File: src/rtl/vga_timing_gen.sv
// VGA raster timing: col/row/visible to the pixel logic, colour back through a
// sync/blank delay line matched to the pixel-logic latency, registered VGA pins.
module vga_timing_gen #(
  parameter int unsigned H_ACTIVE   = 640,
  parameter int unsigned H_FP       = 16,
  parameter int unsigned H_SYNC     = 96,
  parameter int unsigned H_BP       = 48,
  parameter int unsigned V_ACTIVE   = 480,
  parameter int unsigned V_FP       = 10,
  parameter int unsigned V_SYNC     = 2,
  parameter int unsigned V_BP       = 33,
  parameter bit          SYNC_POL   = 1'b0,
  parameter int unsigned PIPE_DELAY = 1
) (
  input  logic        vga_clk,
  input  logic        arst_n,
  output logic [9:0]  col,
  output logic [8:0]  row,
  output logic        visible,
  output logic        line_start,
  output logic        frame_start,
  output logic [15:0] frame_cnt,
  input  logic [3:0]  red_in,
  input  logic [3:0]  green_in,
  input  logic [3:0]  blue_in,
  output logic [3:0]  vga_r,
  output logic [3:0]  vga_g,
  output logic [3:0]  vga_b,
  output logic        vga_hs,
  output logic        vga_vs
);

  localparam int unsigned H_TOTAL = H_ACTIVE + H_FP + H_SYNC + H_BP;
  localparam int unsigned V_TOTAL = V_ACTIVE + V_FP + V_SYNC + V_BP;

  localparam logic [9:0] H_LAST   = 10'(H_TOTAL - 1);
  localparam logic [9:0] V_LAST   = 10'(V_TOTAL - 1);
  localparam logic [9:0] H_ACT    = 10'(H_ACTIVE);
  localparam logic [9:0] V_ACT    = 10'(V_ACTIVE);
  localparam logic [9:0] COL_MAX  = 10'(H_ACTIVE - 1);
  localparam logic [8:0] ROW_MAX  = 9'(V_ACTIVE - 1);
  localparam logic [9:0] HS_START = 10'(H_ACTIVE + H_FP);
  localparam logic [9:0] HS_END   = 10'(H_ACTIVE + H_FP + H_SYNC);
  localparam logic [9:0] VS_START = 10'(V_ACTIVE + V_FP);
  localparam logic [9:0] VS_END   = 10'(V_ACTIVE + V_FP + V_SYNC);

  logic [9:0]  h_cnt_q, h_cnt_d;
  logic [9:0]  v_cnt_q, v_cnt_d;
  logic [15:0] frame_cnt_q, frame_cnt_d;
  logic        h_wrap, v_wrap, frame_wrap;
  logic        hs_raw, vs_raw;
  logic        vis_dly, hs_dly, vs_dly;

  always_comb begin
    h_wrap      = (h_cnt_q == H_LAST);
    v_wrap      = (v_cnt_q == V_LAST);
    frame_wrap  = h_wrap && v_wrap;
    h_cnt_d     = h_wrap ? 10'd0 : h_cnt_q + 10'd1;
    v_cnt_d     = v_cnt_q;
    if (h_wrap) begin
      v_cnt_d = v_wrap ? 10'd0 : v_cnt_q + 10'd1;
    end
    frame_cnt_d = frame_cnt_q;
    if (frame_wrap) begin
      frame_cnt_d = frame_cnt_q + 16'd1;
    end
  end

  always_comb begin
    visible = (h_cnt_q < H_ACT) && (v_cnt_q < V_ACT);
    col     = (h_cnt_q < H_ACT) ? h_cnt_q : COL_MAX;
    row     = (v_cnt_q < V_ACT) ? v_cnt_q[8:0] : ROW_MAX;
    hs_raw  = ((h_cnt_q >= HS_START) && (h_cnt_q < HS_END)) ? SYNC_POL : ~SYNC_POL;
    vs_raw  = ((v_cnt_q >= VS_START) && (v_cnt_q < VS_END)) ? SYNC_POL : ~SYNC_POL;
  end

  assign frame_cnt = frame_cnt_q;

  always_ff @(posedge vga_clk or negedge arst_n) begin
    if (!arst_n) begin
      h_cnt_q     <= '0;
      v_cnt_q     <= '0;
      frame_cnt_q <= '0;
      line_start  <= 1'b0;
      frame_start <= 1'b0;
    end else begin
      h_cnt_q     <= h_cnt_d;
      v_cnt_q     <= v_cnt_d;
      frame_cnt_q <= frame_cnt_d;
      line_start  <= h_wrap;
      frame_start <= frame_wrap;
    end
  end

  // Delay line matches sync/blank to the pixel-logic latency (0..4 stages).
  if (PIPE_DELAY == 0) begin : g_no_pipe
    assign vis_dly = visible;
    assign hs_dly  = hs_raw;
    assign vs_dly  = vs_raw;
  end else begin : g_pipe
    logic [PIPE_DELAY-1:0] vis_q, hs_q, vs_q;

    always_ff @(posedge vga_clk or negedge arst_n) begin
      if (!arst_n) begin
        vis_q <= '0;
        hs_q  <= {PIPE_DELAY{~SYNC_POL}};
        vs_q  <= {PIPE_DELAY{~SYNC_POL}};
      end else begin
        vis_q[0] <= visible;
        hs_q[0]  <= hs_raw;
        vs_q[0]  <= vs_raw;
        for (int i = 1; i < PIPE_DELAY; i++) begin
          vis_q[i] <= vis_q[i-1];
          hs_q[i]  <= hs_q[i-1];
          vs_q[i]  <= vs_q[i-1];
        end
      end
    end

    assign vis_dly = vis_q[PIPE_DELAY-1];
    assign hs_dly  = hs_q[PIPE_DELAY-1];
    assign vs_dly  = vs_q[PIPE_DELAY-1];
  end

  always_ff @(posedge vga_clk or negedge arst_n) begin
    if (!arst_n) begin
      vga_r  <= '0;
      vga_g  <= '0;
      vga_b  <= '0;
      vga_hs <= ~SYNC_POL;
      vga_vs <= ~SYNC_POL;
    end else begin
      vga_r  <= vis_dly ? red_in : 4'h0;
      vga_g  <= vis_dly ? green_in : 4'h0;
      vga_b  <= vis_dly ? blue_in : 4'h0;
      vga_hs <= hs_dly;
      vga_vs <= vs_dly;
    end
  end

endmodule

File: config.mk
export PLATFORM = asap7
export DESIGN_NAME = vga_timing_gen
export DESIGN_NICKNAME = d
export VERILOG_FILES = /design/src/rtl/vga_timing_gen.sv
export SDC_FILE = /design/constraint.sdc
export NUM_CORES = 1
export LEC_CHECK = 0
export CAP_MARGIN = 10
export CORE_UTILIZATION = 49
export CORNER = WC
export CTS_CLUSTER_DIAMETER = 10
export DETAILED_ROUTE_END_ITERATION = 12
export DONT_BUFFER_PORTS = 1
export MAX_ROUTING_LAYER = M5
export PLACE_DENSITY = 0.7
export SETUP_SLACK_MARGIN = 5.0
export SLEW_MARGIN = 25
export SYNTH_ARGS = -nofsm -noshare
export SYNTH_HDL_FRONTEND = slang
export SYNTH_SLANG_ARGS = --single-unit
File: constraint.sdc
# times in ps, capacitances in fF
create_clock -name vga_clk -period 830 [get_ports vga_clk]
set_clock_uncertainty 20 [all_clocks]
set_input_delay 166 -clock vga_clk [delete_from_list [all_inputs] [get_ports vga_clk]]
set_output_delay 166 -clock vga_clk [all_outputs]
set_load 10 [all_outputs]
---- After elaboration in Yosys (flattened, before gate mapping) ----
Cells that the tools add are included.
word-level totals
  memories ................................ 0
  word-level logic and storage cells ...... 37
  bits in writable memories ............... 0
  bits in latches ......................... 0
  register bits ........................... 55
  bits of input ports ..................... 14
  ROM bits ................................ 0
cells by class
  shifts and indexed selects .............. 0
  multiply operators ...................... 0
  muxes and demuxes ....................... 9
  $lt $le $gt $ge ......................... 6
  bitwise operators ....................... 0
  reductions and logical operators ........ 4
  add/sub/neg operators ................... 3
  div/mod/pow operators ................... 0
  eq/ne operators ......................... 2
operators by type and width
  kind                                                                                   count
  10-bit 2-to-1 mux                                                                      3
  10-bit by 1-bit adder with 10-bit output (second input constant)                       2
  10-bit == test (second input constant)                                                 2
  10-bit less-than comparator (second input constant)                                    2
  10-bit by 9-bit less-than comparator with 1-bit output (second input constant)         2
  16-bit by 1-bit adder with 16-bit output (second input constant)                       1
  4-bit 2-to-1 mux                                                                       3
  10-bit greater-or-equal comparator (second input constant)                             1
  10-bit by 9-bit greater-or-equal comparator with 1-bit output (second input constant)  1
  9-bit 2-to-1 mux                                                                       1
  1-bit logical AND                                                                      4
  1-bit 2-to-1 mux                                                                       2

---- Logic depth before layout (Yosys ltp) ----
Gate-level depths: netlist (run 1).
  depth in word-level cells ............... 3
  depth in mapped cells ................... 8
  mapped depth without buffers ............ 5

---- Worst setup path after synthesis (run 1) ----
Ideal clock, no wire load.
  path kind ............................... register -> register
  from .................................... register h_cnt_q[0]
  to ...................................... register frame_cnt_q[12] (netlist: frame_cnt[12])
  setup time .............................. 42.0 ps
  path slack .............................. 224.4 ps
  data required time ...................... 768.0 ps
  clock period less this slack ............ 605.6 ps
  stages on the path, launching flop included .. 8
  arrival time ............................ 543.6 ps
  cells stage by stage .................... DFFASRHQNx1 -> OR5x2 -> OR5x2 -> OR5x1 -> BUFx6f -> BUFx12f -> OR4x1 -> XNOR2x1
between the ends
  word-level cells in the longest chain between the ends .. 2
ends and longest elaborated chain
  item                    line  source
  from (decl)             47    logic [9:0] h_cnt_q, h_cnt_d;
  from (signal assigned)  87    h_cnt_q <= h_cnt_d;
  10-bit == test          55    h_wrap = (h_cnt_q == H_LAST);
  1-bit logical AND       57    frame_wrap = h_wrap && v_wrap;
  to (signal assigned)    89    frame_cnt_q <= frame_cnt_d;
  to (decl)               49    logic [15:0] frame_cnt_q, frame_cnt_d;
Every way passes these cells.
A chain may end at the register's enable or synchronous reset.

---- Final worst setup path (run 1) ----
  from .................................... register h_cnt_q[4]
  to ...................................... register frame_cnt_q[14] (netlist: frame_cnt[14])
Same word-level chain as after synthesis.

==> out/summary.txt, run 1 <==
Multi-input gate area: 14.49 µm²
Routed WL per cell: 1.651 µm
H-tree levels: 2
Mean Syn Cell Area: 0.1579 µm²
leakage: 421.6 nW
share of cells above drive strength 1: 21.21%
CP required: 864 ps
fin util: 55.28%
pin count of the biggest net entering global routing: 56
crit path max fanout: 17
die area: 119.7 µm²
IO Pins: 66
gr usage total: 8.381%
Final Hold Vio Count: 0
Final setup viols: 0
Vias: 2135
total of max-cap violations: 0
outcome: completed
width of the chip: 10.94 µm
PD cells: 1792 nW/µm²
row count: 32
shortest period the worst path allows: 676.3 ps
fin crit share: 81.48%
cells after synthesis: 248
CTS tree: built
Final Routed Wirelength: 596 µm
Yosys reg bits: 55
most common cell in the netlist: DFFASRHQNx1
ANT cells: 0
Worst-Skew Late Latency: 87 ps
Post-synth top cells: DFFASRHQNx1, INVx1, AND2x2
Num CTS Buffers: 5
first-pass GRT wire length: 999 µm
synth top area cells: DFFASRHQNx1, INVx1, XNOR2x1, AND2x2, NAND2x1
Max Freq: 1.479 GHz
clk sinks: 55
Cell Area, Synth: 39.16 µm²
number of global-route vias before repair: 2007
DP Area: 41.67 µm²
ys async rst share: 100.0%
grt ovf: 0
worst hold margin: 13.55 ps
nets: 310
buffers added on ports: 0
post-route ant nets: 0
CP startpoint kind: register
placed cells: 352
Layout fillers: 426
CP endpoint kind: register
kind of critical path: register to register
DP HPWL: 449.7 µm
clk root buf: BUFx2
Max rail drop VDD: 0.0007016 V
CTS clk-pin slew, worst paths: 71 ps
Netlist cell types: 28
sequential area share after synthesis: 53.24%
drt first pass iters: 2
unrepaired setup endpoints after global routing: no
top_reg_cell synth: DFFASRHQNx1
worst hold path type: input port to async pin
Post-Layout Inst Area: 42.56 µm²
Final GP Congestion: 0.5463
FF+latch area: 20.85 µm²
signal arrival time at the worst endpoint: 710 ps
area share of the leading cell type in the synthesized netlist: 53.24%
synth warn: 1
Initial DRC Count: 34
slew margin rel.: 42.48%
setup TNS: 0 ps
Yosys top cell by area: DFFASRHQNx1
Final Max Slew Viols: 0
clock buffer depth: 2
Initial Util: 50.87%
Area Overhead vs Synth: 8.674%
worst-margin pin slew: 184.1 ps
Layout Cells excl Fill: 361
Die Ht: 10.94 µm
core area: 76.98 µm²
Resized Gates After CTS: 0
Vias/cell: 5.914
# DRC: 0
==> kinds of logic after synthesis <==
| family | share of synthesized area (%) |
|---|---|
| flops | 53.24 |
| simple gates | 23.49 |
| xor+xnor | 10.65 |
| buf+inv | 9.643 |
| other cells | 0.1117 |
| compound gates | 2.867 |
==> repair_timing <==
action | CTS | global route
hold buffers | 0 | 1
hold endpoints to repair | 0 | 1
setup buffers | 0 | 0
==> worst max-delay path: stages, from the launching register on <==
cell and delay (ps):
DFFASRHQNx1 143, OR5x2 100, OR5x2 107, OR5x1 143
OR5x2 105, XNOR2x1 21
==> path summary, 6_finish.rpt <==
check                                      startpoint                         to  slack [ps]  depth (start not counted)
worst max register to register   h_cnt_q[4]$_DFF_PN0_  frame_cnt[14]$_DFFE_PN0P_         154                          5
max in group asynchronous                      arst_n           vga_vs$_DFF_PN1_         715                          0
worst min-delay path                           arst_n   frame_cnt[0]$_DFFE_PN0P_          14                          0
worst min register to register  g_pipe.hs_q$_DFF_PN1_           vga_hs$_DFF_PN1_          37                          1
min in group vga_clk            g_pipe.hs_q$_DFF_PN1_           vga_hs$_DFF_PN1_          37                          1
worst max-delay path             h_cnt_q[4]$_DFF_PN0_  frame_cnt[14]$_DFFE_PN0P_         154                          5
==> through the flow <==
stage / power [mW] / setup slack [ps]
3_3_place_gp: 0.04680 / 172.3
5_1_grt: 0.07892 / 139.6
2_1_floorplan: 0.04675 / 224.4
4_1_cts: 0.07699 / 153.8
6_report: 0.07627 / 153.7
3_5_place_dp: 0.04682 / 166.2
==> flip-flops by register name (all words and copies together), names as in the netlist <==
signal	count
vga_b	4
line_start	1
h_cnt_q	10
v_cnt_q	10
vga_g	4
g_pipe.vis_q	1
frame_cnt	16
g_pipe.hs_q	1
g_pipe.vs_q	1
vga_hs	1
vga_vs	1
frame_start	1
vga_r	4
==> layout make-up <==
| class | instances | share of cell area [%] |
|---|---|---|
| sequential | 55 | 48.99 |
| multi-input combinational | 131 | 34.05 |
| tie | 55 | 5.653 |
| inverter | 47 | 4.830 |
| tap | 64 | 4.385 |
| clock buffer | 7 | 1.747 |
| clock inverter | 1 | 0.1713 |
| timing repair buffer | 1 | 0.1713 |
==> power by group <==
part / switching (mW) / total [mW] / internal (mW)
combinational: 0.00449 / 0.00556 / 0.000783
clock: 0.0182 / 0.0307 / 0.0125
sequential: 0.000182 / 0.0400 / 0.0397
==> cells in the final DEF, fill, tap and decap left out <==
master,count
DFFASRHQNx1,55
TIEHIx1,55
INVx1,47
AND2x2,20
NAND2x1,19
OR3x1,11
XNOR2x1,11
XNOR2x2,10
OR4x1,9
OR5x2,8
AND3x1,7
NOR2x1,7
OR4x2,6
BUFx2,6
OAI21x1,5
OR2x2,4
XOR2x2,4
AO21x1,3
OR5x1,2
AND5x1,2
AND4x2,1
OA21x2,1
AOI211x1,1
BUFx8,1
BUFx10,1
INVx3,1
==> per-layer routing <==
metal / part of all wire [%] / vias up / wire length [µm] / global-route usage [%]
M5: 7.0 / 0 / 42 / 2.795
M6: 0 / 0 / 0 / -
M2: 36 / 1174 / 217 / 13.83
M3: 48 / 111 / 288 / 12.41
M4: 7.9 / 48 / 47 / 2.692
M1: - / 802 / - / -
M7: 0 / - / 0 / -
(Power assumes the default switching activity.)
==> run 2: changes to the inputs <==
--- a/config.mk
+++ b/config.mk
@@ -12,7 +12,7 @@
 export DETAILED_ROUTE_END_ITERATION = 12
 export DONT_BUFFER_PORTS = 1
 export MAX_ROUTING_LAYER = M5
-export PLACE_DENSITY = 0.7
+export PLACE_DENSITY = 0.73
 export SETUP_SLACK_MARGIN = 5.0
 export SLEW_MARGIN = 25
 export SYNTH_ARGS = -nofsm -noshare
==> constraint.sdc (replaced) <==
# times in ps, capacitances in fF
create_clock -name vga_clk -period 600 [get_ports vga_clk]
set_clock_uncertainty 20 [all_clocks]
set_input_delay 120 -clock vga_clk [delete_from_list [all_inputs] [get_ports vga_clk]]
set_output_delay 120 -clock vga_clk [all_outputs]
set_load 10 [all_outputs]
==> run 2 against run 1 <==
  * Flip-flop and latch count did not move
  * Cell area rose by 4.1%
  * Clock-buffer cell count rose by 1
  * Register-to-register slack got worse by 140 ps
  * Utilization rose by 2.3 points
  * Sequential power rose by 38%
  * Power rose by 37%
  * Die area did not move
  * Worst hold slack got worse by 3.7 ps
==> out/summary.txt, run 2 (synthesis results as in run 1) <==
outcome: completed
Initial Util: 50.87% (unchanged)
row count: 32 (unchanged)
drt first pass iters: 3 (+1)
kind of critical path: register to output pin
Vias: 2272 (+6.4%)
Layout fillers: 421 (-1.2%)
PD cells: 2361 nW/µm² (+32%)
leakage: 453.8 nW (+7.6%)
core area: 76.98 µm² (unchanged)
shortest period the worst path allows: 590.4 ps
Num CTS Buffers: 5 (unchanged)
# DRC: 0 (unchanged)
unrepaired setup endpoints after global routing: yes
fin crit share: 98.40%
pin count of the biggest net entering global routing: 56 (unchanged)
Die Ht: 10.94 µm (unchanged)
worst-margin pin slew: 182.0 ps (-2.029 ps)
Initial DRC Count: 48 (+41%)
worst hold path type: input port to async pin
Post-CTS Setup Inserts: 0 (unchanged)
clk root buf: BUFx2
slew margin rel.: 43.12% (+0.63 points)
Pwr Total: 104.7 µW (+37%)
signal arrival time at the worst endpoint: 450 ps (-260 ps)
most frequent cells in the layout: DFFASRHQNx1, TIEHIx1, INVx1
CTS tree: built
H-tree levels: 2 (unchanged)
Final GP Congestion: 0.5369 (-1.7%)
IO Pins: 66 (unchanged)
Final Routed Wirelength: 619 µm (+3.9%)
Max rail drop VDD: 0.0008203 V (+17%)
buffers added on ports: 0 (unchanged)
Routed WL per cell: 1.608 µm (-2.6%)
Worst-Skew Late Latency: 85 ps (-2 ps)
clk sinks: 55 (unchanged)
Max Freq: 1.694 GHz
CP required: 460 ps (-404 ps)
setup TNS: 0 ps (unchanged)
FF+latch area: 20.85 µm² (unchanged)
CP endpoint kind: output pin
share of cells above drive strength 1: 27.41% (+6.2 points)
number of global-route vias before repair: 2096 (+4.4%)
Largest register FFs: 16 (unchanged)
Final Max Slew Viols: 0 (unchanged)
first-pass GRT wire length: 1005 µm (+0.60%)
DP HPWL: 474.7 µm (+5.6%)
CP startpoint kind: register
Final Hold Vio Count: 0 (unchanged)
Area Overhead vs Synth: 13.18%
Final setup viols: 0 (unchanged)
post-route ant nets: 0 (unchanged)
gr usage total: 8.414% (+0.033 points)
crit path max fanout: 6 (-11)
fin util: 57.58% (+2.3 points)
clock buffer depth: 2 (unchanged)
total of max-cap violations: 0 (unchanged)
CTS clk-pin slew, worst paths: 69 ps (-2 ps)
width of the chip: 10.94 µm (unchanged)
Multi-input gate area: 14.51 µm² (+0.10%)
Vias/cell: 5.901 (-0.22%)
die area: 119.7 µm² (unchanged)
ANT cells: 0 (unchanged)
grt ovf: 0 (unchanged)
nets: 334 (+7.7%)
[run 2: changes by cell type in the layout (fill, tap and decap cells not counted), sizes merged]
cell  delta
BUF     +25
INV      -1
[run 2: area by class of cell]
| cell class | count | share of cell area (%) |
|---|---|---|
| Sequential cell | 55 | 47.04 |
| Multi-Input combinational cell | 131 | 32.73 |
| Tie cell | 55 | 5.428 |
| Inverter | 47 | 4.638 |
| Timing Repair Buffer | 25 | 4.342 |
| Tap cell | 64 | 4.211 |
| Clock buffer | 8 | 1.612 |
[run 2: metrics by stage]
| step | area [µm²] | hold slack, ps | worst slack, ps | cells |
|---|---|---|---|---|
| final | 44.32 | 9.819 | 9.628 | 385 |
| after global routing | 44.32 | 5.758 | -7.469 | 385 |
| after CTS | 43.45 | 0.7919 | 7.215 | 373 |
| after detailed placement | 42.54 | 48.11 | 14.51 | 364 |
| after global placement | 42.54 | 48.25 | 22.99 | 364 |
| after floorplan | 41.52 | 47.23 | 5.143 | 302 |
[run 2: metal layers]
metal  global-route usage, %  share of wire [%]  vias to the layer above  wire length (µm)
M4                     2.127                7.4                       54                46
M1                         -                  -                      852                 -
M3                     13.58                 52                      138               323
M7                         -                  0                        -                 0
M2                     13.03                 34                     1228               210
M5                     2.830                6.3                        0                39
M6                         -                  0                        0                 0
[run 2: where the power goes]
group / internal, mW / switching [mW] / total [mW]
combinational: 0.00203 / 0.00803 / 0.0104
clock: 0.0147 / 0.0242 / 0.0390
sequential: 0.0549 / 0.000254 / 0.0553
total: 0.0717 / 0.0325 / 0.105
[run 2: critical path: stages, from the launching register on]
cell and delay (ps):
DFFASRHQNx1 138, OR4x1 86, AND2x2 53, NAND2x1 85
[run 2: final timing paths]
check	from	to	slack, ps	cells past startpoint
worst max-delay path	v_cnt_q[6]$_DFFE_PN0P_	row[2]	10	3
worst min-delay path	arst_n	v_cnt_q[3]$_DFFE_PN0P_	10	1
worst max register to register	h_cnt_q[0]$_DFF_PN0_	frame_cnt[9]$_DFFE_PN0P_	18	5
worst min register to register	g_pipe.vs_q$_DFF_PN1_	vga_vs$_DFF_PN1_	45	1
max in group asynchronous	arst_n	vga_vs$_DFF_PN1_	461	1
min in group vga_clk	red_in[0]	vga_r[0]$_DFF_PN0_	30	2
[run 2: timing repair]
item	4_1_cts	5_1_grt
endpoints found under the hold margin	55	12
gates cloned	0	0
endpoints found under the setup margin	2	5
hold buffers	1	12
==> run 3: changes to the inputs <==
--- a/config.mk
+++ b/config.mk
@@ -8,12 +8,12 @@
 export CAP_MARGIN = 10
 export CORE_UTILIZATION = 49
 export CORNER = WC
-export CTS_CLUSTER_DIAMETER = 10
+export CTS_CLUSTER_DIAMETER = 20
 export DETAILED_ROUTE_END_ITERATION = 12
 export DONT_BUFFER_PORTS = 1
 export MAX_ROUTING_LAYER = M5
 export PLACE_DENSITY = 0.73
-export SETUP_SLACK_MARGIN = 5.0
+export SETUP_SLACK_MARGIN = 50.0
 export SLEW_MARGIN = 25
 export SYNTH_ARGS = -nofsm -noshare
 export SYNTH_HDL_FRONTEND = slang
==> run 3 against run 2 <==
  * Sequential share of layout area decreased by 2.1 points
  * Die area unchanged
  * Routed wire length increased by 3.4%
  * Global-route usage increased by 0.34 points
  * Critical path type is now register to register
  * Cell area increased by 4.7%
  * Maximum frequency increased by 7.0%
  * Clock power decreased by 4%
  * Critical path depth increased by 3
  * Sequential power about the same
  * Flip-flop and latch count unchanged
  * Combinational power about the same
  * Cell count increased by 3.4%
==> out/summary.txt, run 3 (synthesis results as in run 1) <==
ANT cells: 0 (unchanged)
Num CTS Buffers: 5 (unchanged)
nets: 347 (+3.9%)
Final Routed Wirelength: 640 µm (+3.4%)
clock buffer depth: 2 (unchanged)
most frequent CP cell: OR5x2
width of the chip: 10.94 µm (unchanged)
share of cells above drive strength 1: 34.13% (+6.7 points)
IO Pins: 66 (unchanged)
drt first pass iters: 3 (unchanged)
reg-to-reg slack, setup: 48 ps (+30 ps)
fin crit share: 91.92% (-6.5 points)
first-pass GRT wire length: 1047 µm (+4.2%)
pin count of the biggest net entering global routing: 56 (unchanged)
Vias/cell: 5.837 (-1.1%)
Max rail drop VDD: 0.001088 V (+33%)
Critical R2R Capture: frame_cnt[9]$_DFFE_PN0P_
Final Hold Vio Count: 0 (unchanged)
Max Freq: 1.813 GHz (+7.0%)
Final Max Slew Viols: 0 (unchanged)
FF-to-FF Start: h_cnt_q[0]$_DFF_PN0_
crit path to: frame_cnt[9]$_DFFE_PN0P_
DP HPWL: 471.2 µm (-0.74%)
CTS clk-pin slew, worst paths: 80 ps (+11 ps)
worst-margin pin slew: 183.5 ps (+1.502 ps)
die area: 119.7 µm² (unchanged)
shortest period the worst path allows: 551.5 ps (-38.86 ps)
core area: 76.98 µm² (unchanged)
number of global-route vias before repair: 2199 (+4.9%)
H-tree levels: 2 (unchanged)
CP required: 636 ps (+176 ps)
Routed WL per cell: 1.608 µm (about the same)
Initial Util: 50.87% (unchanged)
gr usage total: 8.752% (+0.34 points)
clk root buf: BUFx2
total of max-cap violations: 0 (unchanged)
unrepaired setup endpoints after global routing: yes
buffers added on ports: 0 (unchanged)
slowest stage delay, CP: 108 ps (-31 ps)
# DRC: 0 (unchanged)
post-route ant nets: 0 (unchanged)
CP endpoint kind: register
CTS tree: built
clk sinks: 55 (unchanged)
most frequent cells in the layout: DFFASRHQNx1, TIEHIx1, INVx1
Initial DRC Count: 53 (+10%)
r2r worst-path depth: 6 (+1)
fin util: 60.27% (+2.7 points)
Final setup viols: 0 (unchanged)
Final GP Congestion: 0.5809 (+8.2%)
Area Overhead vs Synth: 18.47%
CP startpoint kind: register
CP cell instances: OR5x2 -> OR5x2 -> OR5x1 -> BUFx6f -> OR5x2 -> XNOR2x1
setup TNS: 0 ps (unchanged)
Worst path slowest cell: DFFASRHQNx1
Critical path origin: h_cnt_q[0]$_DFF_PN0_
signal arrival time at the worst endpoint: 587 ps (+137 ps)
Vias: 2323 (+2.2%)
outcome: completed
kind of critical path: register to register
Die Ht: 10.94 µm (unchanged)
row count: 32 (unchanged)
crit path max fanout: 15 (+9)
worst hold path type: input port to async pin
slew margin rel.: 42.65% (-0.47 points)
Largest register FFs: 16 (unchanged)
leakage: 510.1 nW (+12%)
PD cells: 2223 nW/µm² (-5.9%)
Worst-Skew Late Latency: 90 ps (+5 ps)
grt ovf: 0 (unchanged)
run 3: cell count changes in the layout (fill, tap and decap cells not counted), sizes merged:
cell	delta
BUF	+10
INV	+3
run 3: cell type report:
type | instances | area, µm²
timing repair buffer | 38 | 3.178
fill | 406 | 30.59
tie | 55 | 2.406
clock inverter | 3 | 0.2916
tap | 64 | 1.866
sequential | 55 | 20.85
clock buffer | 5 | 0.3645
multi-input combinational | 131 | 15.38
inverter | 47 | 2.056
run 3: critical path: cells and delay by family (launching register included):
kind          cells  cell delay, ps
simple gates      4             328
flops             1             108
buf+inv           1              39
xor+xnor          1              21
run 3: metrics by stage:
stage	hold WS, ps	worst slack (ps)	power [mW]	instance area, µm²	std cells
after global routing	0.3817	40.60	0.1065	46.39	398
after CTS	5.350	48.10	0.1041	46.03	394
after global placement	47.43	37.12	0.06460	42.69	366
final	1.240	48.49	0.1031	46.39	398
after detailed placement	48.33	31.32	0.06464	42.69	366
after floorplan	47.23	10.95	0.06450	41.52	302
run 3: routing by layer:
| layer | GRT usage [%] | up-vias | routed length [µm] |
|---|---|---|---|
| M1 | - | 876 | - |
| M2 | 14.59 | 1265 | 223 |
| M3 | 13.53 | 134 | 324 |
| M4 | 2.260 | 48 | 56 |
| M5 | 2.588 | 0 | 36 |
| M6 | - | 0 | 0 |
| M7 | - | - | 0 |
run 3: how the worst min path moves through the flow:
| stage | cells past startpoint | startpoint | endpoint |
|---|---|---|---|
| finish | 1 | arst_n | frame_cnt[12]$_DFFE_PN0P_ |
| global route | 1 | arst_n | frame_cnt[7]$_DFFE_PN0P_ |
| CTS | 1 | arst_n | frame_cnt[7]$_DFFE_PN0P_ |
| detailed placement | 1 | g_pipe.vs_q$_DFF_PN1_ | vga_vs$_DFF_PN1_ |
| global placement | 1 | g_pipe.hs_q$_DFF_PN1_ | vga_hs$_DFF_PN1_ |
| floorplan | 1 | g_pipe.hs_q$_DFF_PN1_ | vga_hs$_DFF_PN1_ |
run 3: power by group:
group / leakage, nW / switching (mW) / total (mW) / internal (mW)
Sequential: 118 / 0.000253 / 0.0553 / 0.0550
Clock: 9.66 / 0.0278 / 0.0374 / 0.00957
Combinational: 383 / 0.00802 / 0.0104 / 0.00203
run 3: repair_timing:
| action | in CTS | in global routing |
|---|---|---|
| setup buffers | 7 | 4 |
| setup endpoints to repair | 27 | 11 |
| hold endpoints to repair | 67 | 0 |
| pin swaps | 2 | 2 |
| hold buffers | 13 | 0 |
| gates cloned | 0 | 0 |
